==> config.mk <==
export PLATFORM = asap7
export DESIGN_NAME = fifo_pattern_gen
export DESIGN_NICKNAME = d
export VERILOG_FILES = /design/src/rtl/fifo_pattern_gen.sv
export SDC_FILE = /design/constraint.sdc
export NUM_CORES = 1
export LEC_CHECK = 0
export BUFFER_PORTS_ARGS = -buffer_cell BUFx2_ASAP7_75t_R
export CAP_MARGIN = 15
export CORE_MARGIN = 1
export CORE_UTILIZATION = 35
export CORNER = TC
export DETAILED_ROUTE_END_ITERATION = 8
export PLACE_DENSITY = 0.66
export SKIP_CTS_REPAIR_TIMING = 1
export SYNTH_ARGS = -nofsm -noshare
export SYNTH_HDL_FRONTEND = slang
export SYNTH_SLANG_ARGS = --single-unit
==> constraint.sdc <==
# times in ps, capacitances in fF
create_clock -name clk -period 710 [get_ports clk]
set_input_delay 35.5 -clock clk [delete_from_list [all_inputs] [get_ports clk]]
set_output_delay 35.5 -clock clk [all_outputs]
set_load 2 [all_outputs]
==> src/rtl/fifo_pattern_gen.sv <==
// fifo_pattern_gen: writes fixed-length bursts of pattern words into the FIFO
// that feeds the Xillybus read pipe. Bursts start only when en is high and
// prog_full is low. Once started, a burst always completes, and fifo_full
// stalls it without losing words.
// Build option: define PATTERN_LFSR_EN to replace the incrementing counter
// with a 32-bit Galois LFSR (x^32+x^22+x^2+x+1, seed 0xFFFFFFFF, DATA_W=32).
module fifo_pattern_gen #(
  parameter int unsigned DATA_W     = 32,
  parameter int unsigned BURST_LEN  = 256,
  parameter int unsigned GAP_CYCLES = 4
) (
  input  logic              clk,
  input  logic              rst_n,
  input  logic              en,
  input  logic              prog_full,
  input  logic              fifo_full,
  output logic              wr_en,
  output logic [DATA_W-1:0] din,
  output logic              burst_done,
  output logic [31:0]       word_count
);

  localparam int unsigned BEAT_W = (BURST_LEN > 1) ? $clog2(BURST_LEN) : 1;
  localparam int unsigned GAP_W  = (GAP_CYCLES > 1) ? $clog2(GAP_CYCLES) : 1;
  localparam logic [BEAT_W-1:0] BEAT_LAST = BEAT_W'(BURST_LEN - 1);
  localparam logic [GAP_W-1:0]  GAP_LAST  = GAP_W'((GAP_CYCLES > 0) ? GAP_CYCLES - 1 : 0);

`ifdef PATTERN_LFSR_EN
  localparam logic [DATA_W-1:0] SEED = '1;
  localparam logic [31:0]       TAPS = 32'h8020_0003;

  // The LFSR is defined for 32-bit words only.
  if (DATA_W != 32) begin : g_bad_width
    $error("fifo_pattern_gen: PATTERN_LFSR_EN requires DATA_W == 32");
  end

  // One Galois step, shifting right and folding the taps in when bit 0 is set.
  function automatic logic [DATA_W-1:0] next_pattern(input logic [DATA_W-1:0] cur);
    logic [DATA_W-1:0] shifted;
    shifted = cur >> 1;
    return cur[0] ? (shifted ^ DATA_W'(TAPS)) : shifted;
  endfunction
`else
  localparam logic [DATA_W-1:0] SEED = '0;

  // Incrementing counter that wraps at 2^DATA_W.
  function automatic logic [DATA_W-1:0] next_pattern(input logic [DATA_W-1:0] cur);
    return cur + DATA_W'(1);
  endfunction
`endif

  typedef enum logic [1:0] {
    S_IDLE  = 2'd0,
    S_BURST = 2'd1,
    S_GAP   = 2'd2
  } state_e;

  state_e              state_q, state_d;
  logic [DATA_W-1:0]   din_q, din_d;
  logic [BEAT_W-1:0]   beat_q, beat_d;
  logic [GAP_W-1:0]    gap_q, gap_d;
  logic                done_q, done_d;
  logic [31:0]         wc_q, wc_d;

  // Next-state and datapath. wr_en is the one combinational output and
  // follows fifo_full in the same cycle, so a stall costs exactly one beat.
  always_comb begin
    state_d = state_q;
    din_d   = din_q;
    beat_d  = beat_q;
    gap_d   = gap_q;
    done_d  = 1'b0;
    wc_d    = wc_q;
    wr_en   = (state_q == S_BURST) && !fifo_full;

    case (state_q)
      S_IDLE: begin
        if (en && !prog_full) begin
          state_d = S_BURST;
        end
      end
      S_BURST: begin
        if (wr_en) begin
          din_d = next_pattern(din_q);
          wc_d  = wc_q + 32'd1;
          if (beat_q == BEAT_LAST) begin
            beat_d  = '0;
            done_d  = 1'b1;
            gap_d   = '0;
            state_d = (GAP_CYCLES > 0) ? S_GAP : S_IDLE;
          end else begin
            beat_d = beat_q + BEAT_W'(1);
          end
        end
      end
      S_GAP: begin
        if (gap_q == GAP_LAST) begin
          gap_d   = '0;
          state_d = S_IDLE;
        end else begin
          gap_d = gap_q + GAP_W'(1);
        end
      end
      default: begin
        state_d = S_IDLE;
      end
    endcase
  end

  // State and datapath registers. Reset restarts the pattern from the seed.
  always_ff @(posedge clk) begin
    if (!rst_n) begin
      state_q <= S_IDLE;
      din_q   <= SEED;
      beat_q  <= '0;
      gap_q   <= '0;
      done_q  <= 1'b0;
      wc_q    <= '0;
    end else begin
      state_q <= state_d;
      din_q   <= din_d;
      beat_q  <= beat_d;
      gap_q   <= gap_d;
      done_q  <= done_d;
      wc_q    <= wc_d;
    end
  end

  assign din        = din_q;
  assign burst_done = done_q;
  assign word_count = wc_q;

endmodule

# After elaboration in Yosys (flattened, before gate mapping)
# Cells that the tools add are included.
dict set report op_classes {
  n_reduce_logical 10
  mux 11
  n_eq_ne 8
  n_addsub 4
}
# op n
set ops {}
lappend ops {{32-bit by 1-bit adder with 32-bit output, second input constant} 2}
lappend ops {{2-bit 2-to-1 mux} 7}
lappend ops {{8-bit by 1-bit adder with 8-bit output, second input constant} 1}
lappend ops {{8-bit equality test, second input constant} 1}
lappend ops {{8-bit 2-to-1 mux} 1}
lappend ops {{2-bit != test, second input constant} 3}
lappend ops {{2-bit case mux with 3 select lines} 1}
lappend ops {{3-bit AND reduction} 2}
lappend ops {{2-bit equality test, second input constant} 2}
lappend ops {{2-bit case mux with 2 select lines} 1}
lappend ops {{4-bit AND reduction} 1}
lappend ops {{2-bit by 1-bit adder with 2-bit output, second input constant} 1}
lappend ops {{2-bit by 1-bit equality test with 1-bit output, second input constant} 1}
lappend ops {{1-bit logical AND} 2}
lappend ops {{1-bit logical NOT} 2}
lappend ops {{2-bit logical NOT} 1}
lappend ops {{2-bit by 1-bit != test with 1-bit output, second input constant} 1}
lappend ops {{2-bit AND reduction} 1}
lappend ops {{2-bit nonzero test} 1}
lappend ops {{1-bit 2-to-1 mux} 1}
dict set report totals {
  wordCells 39
  in_bits 5
  out_inout_bits 66
  reg_bits 77
}

# Longest topological paths before layout
# Gate-level depths: netlist of run 1.
dict set report depth {
  word_depth 4
  depth_mapped 7
  depth_no_buf 5
}

# Worst setup path after synthesis of run 1
# No wires, ideal clock.
dict set report synth_path {
  path_type {flip-flop to flip-flop}
  from {register wc_q[4] (netlist: word_count[4])}
  to {register wc_q[31] (netlist: word_count[31])}
  stages_incl_launch_ff 7
  arrival_ps 288.2
  setup_ps 21.2
  period_less_slack_ps 309.4
  slack_ps 400.6
  t_required_ps 688.8
  cell_sequence {DFFHQNx1 OR4x1 OR4x1 OR4x1 BUFx3 OR3x1 AOI21x1}
}
dict set report synth_via {
  elab_chain_len 1
}
# item line
set synth_rtl {}
lappend synth_rtl {{start: declaration} 63} ;# logic [31:0] wc_q, wc_d;
lappend synth_rtl {{start signal: assignment} 125} ;# wc_q <= wc_d;
lappend synth_rtl {{32-bit by 1-bit adder with 32-bit output} 85} ;# wc_d = wc_q + 32'd1;
# Every way passes these cells.
# A chain may end at the register's enable or synchronous reset.

# Worst setup path after layout of run 1
dict set report layout_path {
  from {register din_q[4] (netlist: din[4])}
  to {register din_q[25] (netlist: din[25])}
}
dict set report layout_via {
  elab_chain_len 1
}
# item line
set layout_rtl {}
lappend layout_rtl {{start: declaration} 59} ;# logic [DATA_W-1:0] din_q, din_d;
lappend layout_rtl {{start signal: assignment} 121} ;# din_q <= din_d;
lappend layout_rtl {{32-bit by 1-bit adder with 32-bit output} 48} ;# return cur + DATA_W'(1);
# Every way passes these cells.

==> results of run 1 <==
-- worst max path at each step --
stage,start,endpoint,slack [ps],cells after the start
2_1_floorplan,word_count[4]$_SDFFE_PN0P_,word_count[31]$_SDFFE_PN0P_,401,6
3_3_place_gp,din[4]$_SDFFE_PN0P_,din[29]$_SDFFE_PN0P_,378,5
3_5_place_dp,din[4]$_SDFFE_PN0P_,din[29]$_SDFFE_PN0P_,374,5
4_1_cts,din[4]$_SDFFE_PN0P_,din[25]$_SDFFE_PN0P_,370,5
5_1_grt,din[4]$_SDFFE_PN0P_,din[25]$_SDFFE_PN0P_,358,5
6_report,din[4]$_SDFFE_PN0P_,din[25]$_SDFFE_PN0P_,367,5
-- registers in the layout (all words and copies together) (netlist names) --
| name | count |
|---|---|
| beat_q | 8 |
| word_count | 32 |
| gap_q | 2 |
| burst_done | 1 |
| din | 32 |
| state_q | 2 |
-- power breakdown --
part           switching, uW  total, uW  leakage (uW)  internal (uW)
Clock                   47.9       97.8       0.00268           49.9
Combinational           3.62       5.61        0.0451           1.95
Sequential             0.598        129        0.0168            128
Total                   52.1        232        0.0646            180
-- critical path, cell delays in order (launching register included) --
cell and delay [ps]:
DFFHQNx1 79, OR5x1 71, OR5x1 56, OR3x1 64, OR3x1 42, AOI21x1 13
-- Yosys cell counts, types with 2 or more instances --
library cell and number:
OA21x2 8, AND3x2 2, OA211x2 3, OR4x2 3, OR2x4 3, XNOR2x2 29, OR5x1 12, NAND2x1 14
BUFx6f 3, INVx1 72, DFFHQNx1 77, OR3x1 49, INVx2 2, OR2x2 11, AO21x1 3, NOR3x1 3
OAI21x1 19, OR4x1 38, AND2x2 35, XNOR2x1 2, AND3x1 32, BUFx2 13, XOR2x2 5, AOI21x1 6
-- logic make-up after synthesis --
group / after synthesis / synth area share (%)
AND/OR/NAND/NOR: 204 / 33.9
buffers and inverters: 92 / 8.57
flip-flops: 77 / 39.6
AO/OA/AOI/OAI: 39 / 7.67
XOR/XNOR: 36 / 10.2
-- layer usage --
| layer | vias to the layer above | share of wire (%) | global-route usage, % |
|---|---|---|---|
| M1 | 1625 | - | - |
| M2 | 2157 | 41 | 13.9 |
| M3 | 171 | 47 | 11.9 |
| M4 | 65 | 6.7 | 2.08 |
| M5 | 0 | 5.1 | 3.01 |
| M6 | 0 | 0 | 0 |
| M7 | - | 0 | 0 |
-- final cells by class --
cell class,count,area [sq um],area share (%)
multi-input cells,279,29.3,45.2
flip-flops and latches,77,22.5,34.6
well taps,92,2.68,4.13
clock buffers,13,1.79,2.76
inverters,74,3.27,5.03
clock inverters,3,0.262,0.404
repair buffers,70,5.10,7.86
-- metrics by stage --
stage          std cells  hold WS (ps)  power [uW]  utilization (%)  setup WS, ps
4_1_cts              608          18.8         234             41.2           370
3_3_place_gp         592          53.7         140             39.9           378
5_1_grt              608          16.0         238             41.2           358
2_1_floorplan        448          53.0         139                -           401
6_report             608          21.7         232             41.2           367
3_5_place_dp         592          54.7         140             39.9           374
==> impl_metrics.env, run 1 <==
export IMPL_cap_violations=0
export IMPL_async_flop_share_pct=0
export IMPL_final_area_sq_um=64.9
export IMPL_required_ps=759
export IMPL_synthCells=448
export IMPL_place_area_sq_um=62.8
export IMPL_clkLatencyLatePin_ps=65
export IMPL_portBuffers=70
export IMPL_numCtsBuffers=9
export IMPL_peakVddDrop_uv=829
export IMPL_syn_nets=453
export IMPL_first_iter_violations=96
export IMPL_grt_start_max_net_pins=73
export IMPL_cts_clk_slew_worst_paths_ps=25
export IMPL_yosys_register_bits=77
export IMPL_drv_slew=0
export IMPL_grt_overflow=0
export IMPL_synth_cell_types=28
export IMPL_clock_sinks=77
export IMPL_fin_skew_ps=4.06
export IMPL_grtUsageTotal_pct=6.28
export IMPL_ios=71
export IMPL_detailroute_wirelength_m4_um=72
export IMPL_min_path_type="input port to flip-flop"
export IMPL_area_growth_pct=14.6
export IMPL_n_fill_cell=773
export IMPL_diodes=0
export IMPL_setup_viol_count_final=0
export IMPL_syn_area_sq_um=56.6
export IMPL_synth_largest_area_cell="DFFHQNx1"
export IMPL_layout_common_cells="77 x DFFHQNx1, 72 x INVx1, 70 x BUFx2"
export IMPL_leakage_uw=0.0646
export IMPL_grt_pass1_wl_mm=1.74
export IMPL_syn_area_per_cell_sq_um=0.126
export IMPL_synth_seq_area_share_pct=39.6
export IMPL_drtPass1Iterations=4
export IMPL_status="complete, no violations"
export IMPL_fmax_mhz=2920
export IMPL_maxSlewHeadroom_pct=22.1
export IMPL_wl_m3_um=510
export IMPL_place_gp_congestion=0.558
export IMPL_worstRegToRegCells=5
export IMPL_endpoint_kind="flip-flop"
export IMPL_synth_ff_type="DFFHQNx1"
export IMPL_m2_length_um=440
export IMPL_hpwlAfterDp_um=786
export IMPL_worst_pin_slew_ps=249
export IMPL_arrival_ps=392
export IMPL_yosysWarnings=1
export IMPL_powerDensity_mw_per_mm2=3580
export IMPL_rows=46
export IMPL_vias=4018
export IMPL_regToRegEndpoint="din[25]$_SDFFE_PN0P_"
export IMPL_final_common_cell="DFFHQNx1"
export IMPL_start_util_pct=35.9
export IMPL_cts_root_buf="BUFx4"
export IMPL_cts_tree="built"
export IMPL_crit_type="flip-flop to flip-flop"
export IMPL_rsz0062_at_grt="no"
export IMPL_drtAntennaViolNets=0
export IMPL_period_minus_slack_ps=343
export IMPL_cts_max_level=3
export IMPL_whs_endpoint="state_q[0]$_SDFFE_PN0P_"
export IMPL_die_h_um=14.7
export IMPL_drc=0
export IMPL_path_max_fanout=10
export IMPL_core_area_sq_um=158
export IMPL_drive_above_1_share_pct=36.4
export IMPL_fin_crit_sh_pct=48.3
export IMPL_vias_per_cell=6.61
export IMPL_synth_area_top_cells="DFFHQNx1 40%, XNOR2x2 8.2%, OR3x1 7.6%"
export IMPL_wire_per_inst_um=1.77
export IMPL_hold_start="en"
export IMPL_fin_nets=516
export IMPL_die_x_um=14.7
export IMPL_rrSetupSlack_ps=367
export IMPL_fin_tns_setup_ps=0
export IMPL_hold_violations=0
export IMPL_start_kind="flip-flop"
export IMPL_die_area_sq_um=217
export IMPL_min_path_cells=4
export IMPL_r2r_start="din[4]$_SDFFE_PN0P_"
export IMPL_clk_path_buf_depth=2
export IMPL_drt_total_wl_mm=1.08
export IMPL_grt_pass1_vias=3830
export IMPL_yosys_area_top_type_share_pct=39.6
Power figures use the tool's default switching activity.
==> run 2, diff against run 1 <==
Clock period 710 ps to 343 ps, I/O delays scaled along.
==> impl_metrics.env, run 2 (synthesized netlist as in run 1, its figures left out) <==
export IMPL_cap_violations=0
export IMPL_first_iter_violations=100
export IMPL_post_route_util_pct=41.9
export IMPL_start_kind="flip-flop"
export IMPL_fin_ws_ps=28.5
export IMPL_wire_per_inst_um=1.71
export IMPL_grt_start_max_net_pins=44
export IMPL_cts_tree="built"
export IMPL_grt_pass1_vias=3771
export IMPL_diodes=0
export IMPL_hold_violations=0
export IMPL_fin_skew_ps=4.76
export IMPL_grtUsageTotal_pct=6.10
export IMPL_rows=46
export IMPL_cts_max_level=3
export IMPL_arrival_ps=364
export IMPL_hpwlAfterDp_um=808
export IMPL_drtAntennaViolNets=0
export IMPL_status="complete, no violations"
export IMPL_leakage_uw=0.0671
export IMPL_period_minus_slack_ps=314
export IMPL_clk_path_buf_depth=2
export IMPL_rsz0062_at_grt="no"
export IMPL_vias_per_cell=6.60
export IMPL_area_growth_pct=16.6
export IMPL_start_util_pct=35.9
export IMPL_core_area_sq_um=158
export IMPL_drv_slew=0
export IMPL_numCtsBuffers=9
export IMPL_cts_root_buf="BUFx4"
export IMPL_place_gp_congestion=0.558
export IMPL_ios=71
export IMPL_fin_crit_sh_pct=91.7
export IMPL_fin_nets=528
export IMPL_grt_overflow=0
export IMPL_fmax_mhz=3180
export IMPL_worst_pin_slew_ps=104
export IMPL_min_path_type="input port to flip-flop"
export IMPL_drive_above_1_share_pct=37.8
export IMPL_portBuffers=70
export IMPL_required_ps=392
export IMPL_die_x_um=14.7
export IMPL_vias=4084
export IMPL_die_area_sq_um=217
export IMPL_fin_tns_setup_ps=0
export IMPL_maxSlewHeadroom_pct=67.4
export IMPL_clkLatencyLatePin_ps=65
export IMPL_powerDensity_mw_per_mm2=7380
export IMPL_grt_pass1_wl_mm=1.69
export IMPL_crit_type="flip-flop to flip-flop"
export IMPL_setup_viol_count_final=0
export IMPL_drtPass1Iterations=3
export IMPL_endpoint_kind="flip-flop"
export IMPL_final_common_cell="DFFHQNx1"
export IMPL_drc=0
export IMPL_hold_ws_ps=6.73
export IMPL_layout_common_cells="77 x DFFHQNx1, 72 x INVx1, 72 x BUFx2"
export IMPL_place_ws_ps=32.5
export IMPL_cts_clk_slew_worst_paths_ps=24
export IMPL_clock_sinks=77
export IMPL_die_h_um=14.7
export IMPL_drt_total_wl_mm=1.06
export IMPL_path_max_fanout=7
export IMPL_peakVddDrop_uv=2160
## run 2: routing by layer
metal	up-vias	track usage (%)	wire length, um
M7	-	0	0
M6	0	0	0
M5	0	2.47	49
M4	55	2.56	80
M3	186	11.9	509
M2	2195	13.0	423
M1	1648	-	-
## run 2: critical path, stage by stage, from the launching register on
cell and delay (ps):
DFFHQNx1 71, OR4x1 57, OR4x1 48, OR4x1 67, OR3x1 41, AOI21x1 12
## run 2: cell type report
cell class | count | area [sq um]
fill | 780 | 91.6
multi-input combinational | 279 | 29.3
sequential | 77 | 22.5
timing repair buffer | 82 | 6.20
inverter | 74 | 3.27
tap | 92 | 2.68
clock buffer | 14 | 2.04
clock inverter | 1 | 0.0729
## run 2: stage by stage
| stage | area (sq um) | total power [uW] | cells |
|---|---|---|---|
| CTS | 66.0 | 490 | 618 |
| global placement | 63.9 | 290 | 603 |
| detailed placement | 63.9 | 290 | 603 |
| global route | 66.0 | 499 | 619 |
| finish | 66.0 | 487 | 619 |
| floorplan | 56.6 | 289 | 448 |
## run 2: power breakdown
group / leakage, uW / internal (uW) / switching [uW]
clock: 0.00286 / 116 / 91.7
sequential: 0.0168 / 265 / 0.882
combinational: 0.0474 / 4.86 / 7.95
total: 0.0671 / 387 / 101
## run 2: worst paths after layout
kind / from / to / slack [ps] / depth (start not counted)
worst max-delay path: word_count[4]$_SDFFE_PN0P_ / word_count[31]$_SDFFE_PN0P_ / 29 / 5
worst min-delay path: prog_full / state_q[0]$_SDFFE_PN0P_ / 7 / 5
worst max register to register: word_count[4]$_SDFFE_PN0P_ / word_count[31]$_SDFFE_PN0P_ / 29 / 5
worst min register to register: state_q[1]$_SDFFE_PN0P_ / state_q[0]$_SDFFE_PN0P_ / 54 / 1
==> run 3, diff against run 2 <==
Settings changed: ABC_AREA set to 1, PLACE_DENSITY 0.66 to 0.65.
==> impl_metrics.env, run 3 <==
export IMPL_vias=5349
export IMPL_syn_area_per_cell_sq_um=0.115
export IMPL_min_path_type="input port to flip-flop"
export IMPL_clock_sinks=77
export IMPL_dp_cells=828
export IMPL_power_share_clock_pct=44.2
export IMPL_rsz0062_at_grt="no"
export IMPL_syn_nets=674
export IMPL_yosysWarnings=1
export IMPL_layout_common_cells="114 x NOR2x1, 108 x NAND2x1, 95 x INVx1"
export IMPL_setup_viol_count_final=0
export IMPL_hold_ws_ps=6.27
export IMPL_p_seq_share_pct=51.5
export IMPL_synthCells=669
export IMPL_synth_ff_type="DFFHQNx1"
export IMPL_wl_m3_um=724
export IMPL_wire_per_inst_um=1.81
export IMPL_drive_above_1_share_pct=22.5
export IMPL_diodes=0
export IMPL_syn_area_sq_um=77.0
export IMPL_clk_path_buf_depth=2
export IMPL_drc=0
export IMPL_power_switching_uw=124
export IMPL_hold_violations=0
export IMPL_core_area_sq_um=216
export IMPL_crit_chain="INVx1 -> AND3x4 -> BUFx3 -> BUFx2"
export IMPL_worst_pin_slew_ps=217
export IMPL_drtPass1Iterations=4
export IMPL_grt_pass1_wl_mm=2.48
export IMPL_peakVddDrop_uv=3270
export IMPL_synth_area_top_cells="DFFHQNx1 29%, NOR2x1 13%, NAND2x1 12%"
export IMPL_crit_type="flip-flop to output pin"
export IMPL_start_util_pct=35.7
export IMPL_path_max_fanout=19
export IMPL_vias_per_cell=6.29
export IMPL_grtUsageTotal_pct=6.77
export IMPL_powerDensity_mw_per_mm2=5980
export IMPL_arrival_ps=309
export IMPL_yosys_area_top_type_share_pct=29.2
export IMPL_grt_pass1_vias=4997
export IMPL_cts_root_buf="BUFx4"
export IMPL_total_power_uw=517
export IMPL_grt_overflow=0
export IMPL_place_area_sq_um=83.4
export IMPL_synth_seq_area_share_pct=29.2
export IMPL_cap_violations=0
export IMPL_grt_start_max_net_pins=41
export IMPL_fin_crit_sh_pct=95.1
export IMPL_first_iter_violations=89
export IMPL_async_flop_share_pct=0
export IMPL_period_minus_slack_ps=326
export IMPL_detailroute_wirelength_m4_um=114
export IMPL_hpwlAfterDp_mm=1.22
export IMPL_clkLatencyLatePin_ps=67
export IMPL_numCtsBuffers=9
export IMPL_leakage_uw=0.0713
export IMPL_final_area_sq_um=86.4
export IMPL_p_int_uw=393
export IMPL_fmax_mhz=3070
export IMPL_synth_largest_area_cell="DFFHQNx1"
export IMPL_start_kind="flip-flop"
export IMPL_die_h_um=16.8
export IMPL_drv_slew=0
export IMPL_yosysMostFrequentCell="NOR2x1"
export IMPL_ios=71
export IMPL_yosys_register_bits=77
export IMPL_portBuffers=70
export IMPL_cts_clk_slew_worst_paths_ps=26
export IMPL_slowest_delay_ps=70
export IMPL_drt_total_wl_mm=1.54
export IMPL_maxSlewHeadroom_pct=32.1
export IMPL_die_area_sq_um=283
export IMPL_final_common_cell="NOR2x1"
export IMPL_required_ps=326
export IMPL_endpoint_kind="output pin"
export IMPL_cts_tree="built"
export IMPL_synth_cell_types=33
export IMPL_fin_nets=742
export IMPL_area_growth_pct=12.2
export IMPL_fin_cells=850
export IMPL_status="complete, no violations"
export IMPL_die_x_um=16.8
export IMPL_rows=54
export IMPL_drtAntennaViolNets=0
export IMPL_combPwrFrac_pct=4.3
export IMPL_cts_max_level=3
export IMPL_synth_common_cells="114 x NOR2x1, 108 x NAND2x1, 95 x INVx1"
export IMPL_fin_skew_ps=5.50
export IMPL_slowest_stage="DFFHQNx1"
export IMPL_m2_length_um=660
export IMPL_p_sw_share_pct=23.9
export IMPL_place_gp_congestion=0.575
export IMPL_fin_tns_setup_ps=0
[run 3: cell count changes after synthesis, moves of 8 or more]
| cell | change |
|---|---|
| OR2x2 | -10 |
| OR4x1 | -34 |
| OR3x1 | -47 |
| OAI21x1 | +14 |
| INVx1 | +23 |
| NAND2x1 | +94 |
| NOR3x1 | +20 |
| NOR2x1 | +113 |
| AOI21x1 | +43 |
| NOR2x2 | +8 |
| OR5x1 | -12 |
| XNOR2x2 | -29 |
| NAND3x1 | +13 |
| AO21x1 | +17 |
[run 3: logic make-up after synthesis]
| family | share of synthesized area, % |
|---|---|
| and+or+nand+nor | 44.8 |
| buffers and inverters | 9.01 |
| AOI/OAI and AO/OA | 16.6 |
| DFF | 29.2 |
| xor gates and xnor gates | 0.435 |
[run 3: worst paths after layout]
kind / endpoint / slack [ps] / startpoint / cells past startpoint
worst max-delay path: wr_en / 17 / state_q[0]$_SDFFE_PN0P_ / 4
worst min-delay path: word_count[2]$_SDFFE_PN0P_ / 6 / rst_n / 4
worst max register to register: din[30]$_SDFFE_PN0P_ / 42 / state_q[1]$_SDFFE_PN0P_ / 9
worst min register to register: beat_q[5]$_SDFFE_PN0P_ / 53 / beat_q[5]$_SDFFE_PN0P_ / 1
[run 3: layout make-up]
type | count | area [sq um]
Timing Repair Buffer | 80 | 5.95
Clock inverter | 3 | 0.539
Inverter | 104 | 4.68
Sequential cell | 77 | 22.5
Multi-Input combinational cell | 465 | 47.6
Clock buffer | 13 | 2.03
Tap cell | 108 | 3.15
Fill cell | 1142 | 129
[run 3: per-stage QoR]
step / util, % / setup slack (ps)
3_3_place_gp: 38.7 / 49.6
3_5_place_dp: 38.7 / 47.5
2_1_floorplan: - / 86.1
5_1_grt: 40.1 / 9.07
4_1_cts: 39.9 / 19.5
6_report: 40.1 / 16.8
[run 3: worst max-delay path: cells and delay by family, from the launching register on]
kind | cells | cell delay, ps
buffers and inverters | 3 | 111
DFF | 1 | 70
and+or+nand+nor | 1 | 49
[run 3: power groups by stage]
| stage | combinational [uW] | clock [uW] | sequential (uW) |
|---|---|---|---|
| final | 22.1 | 229 | 267 |
| after global routing | 23.5 | 240 | 267 |
| after global placement | 21.2 | 0 | 278 |
| after detailed placement | 21.3 | 0 | 278 |
| after CTS | 21.3 | 232 | 267 |
| after floorplan | 19.8 | 0 | 278 |
[run 3: metal layers]
| layer | GRT usage, % | vias up | share of wire [%] |
|---|---|---|---|
| M3 | 13.0 | 213 | 47 |
| M5 | 1.41 | 0 | 2.6 |
| M6 | 0 | 0 | 0 |
| M1 | - | 2228 | - |
| M7 | 0 | - | 0 |
| M4 | 2.34 | 42 | 7.4 |
| M2 | 16.2 | 2866 | 43 |
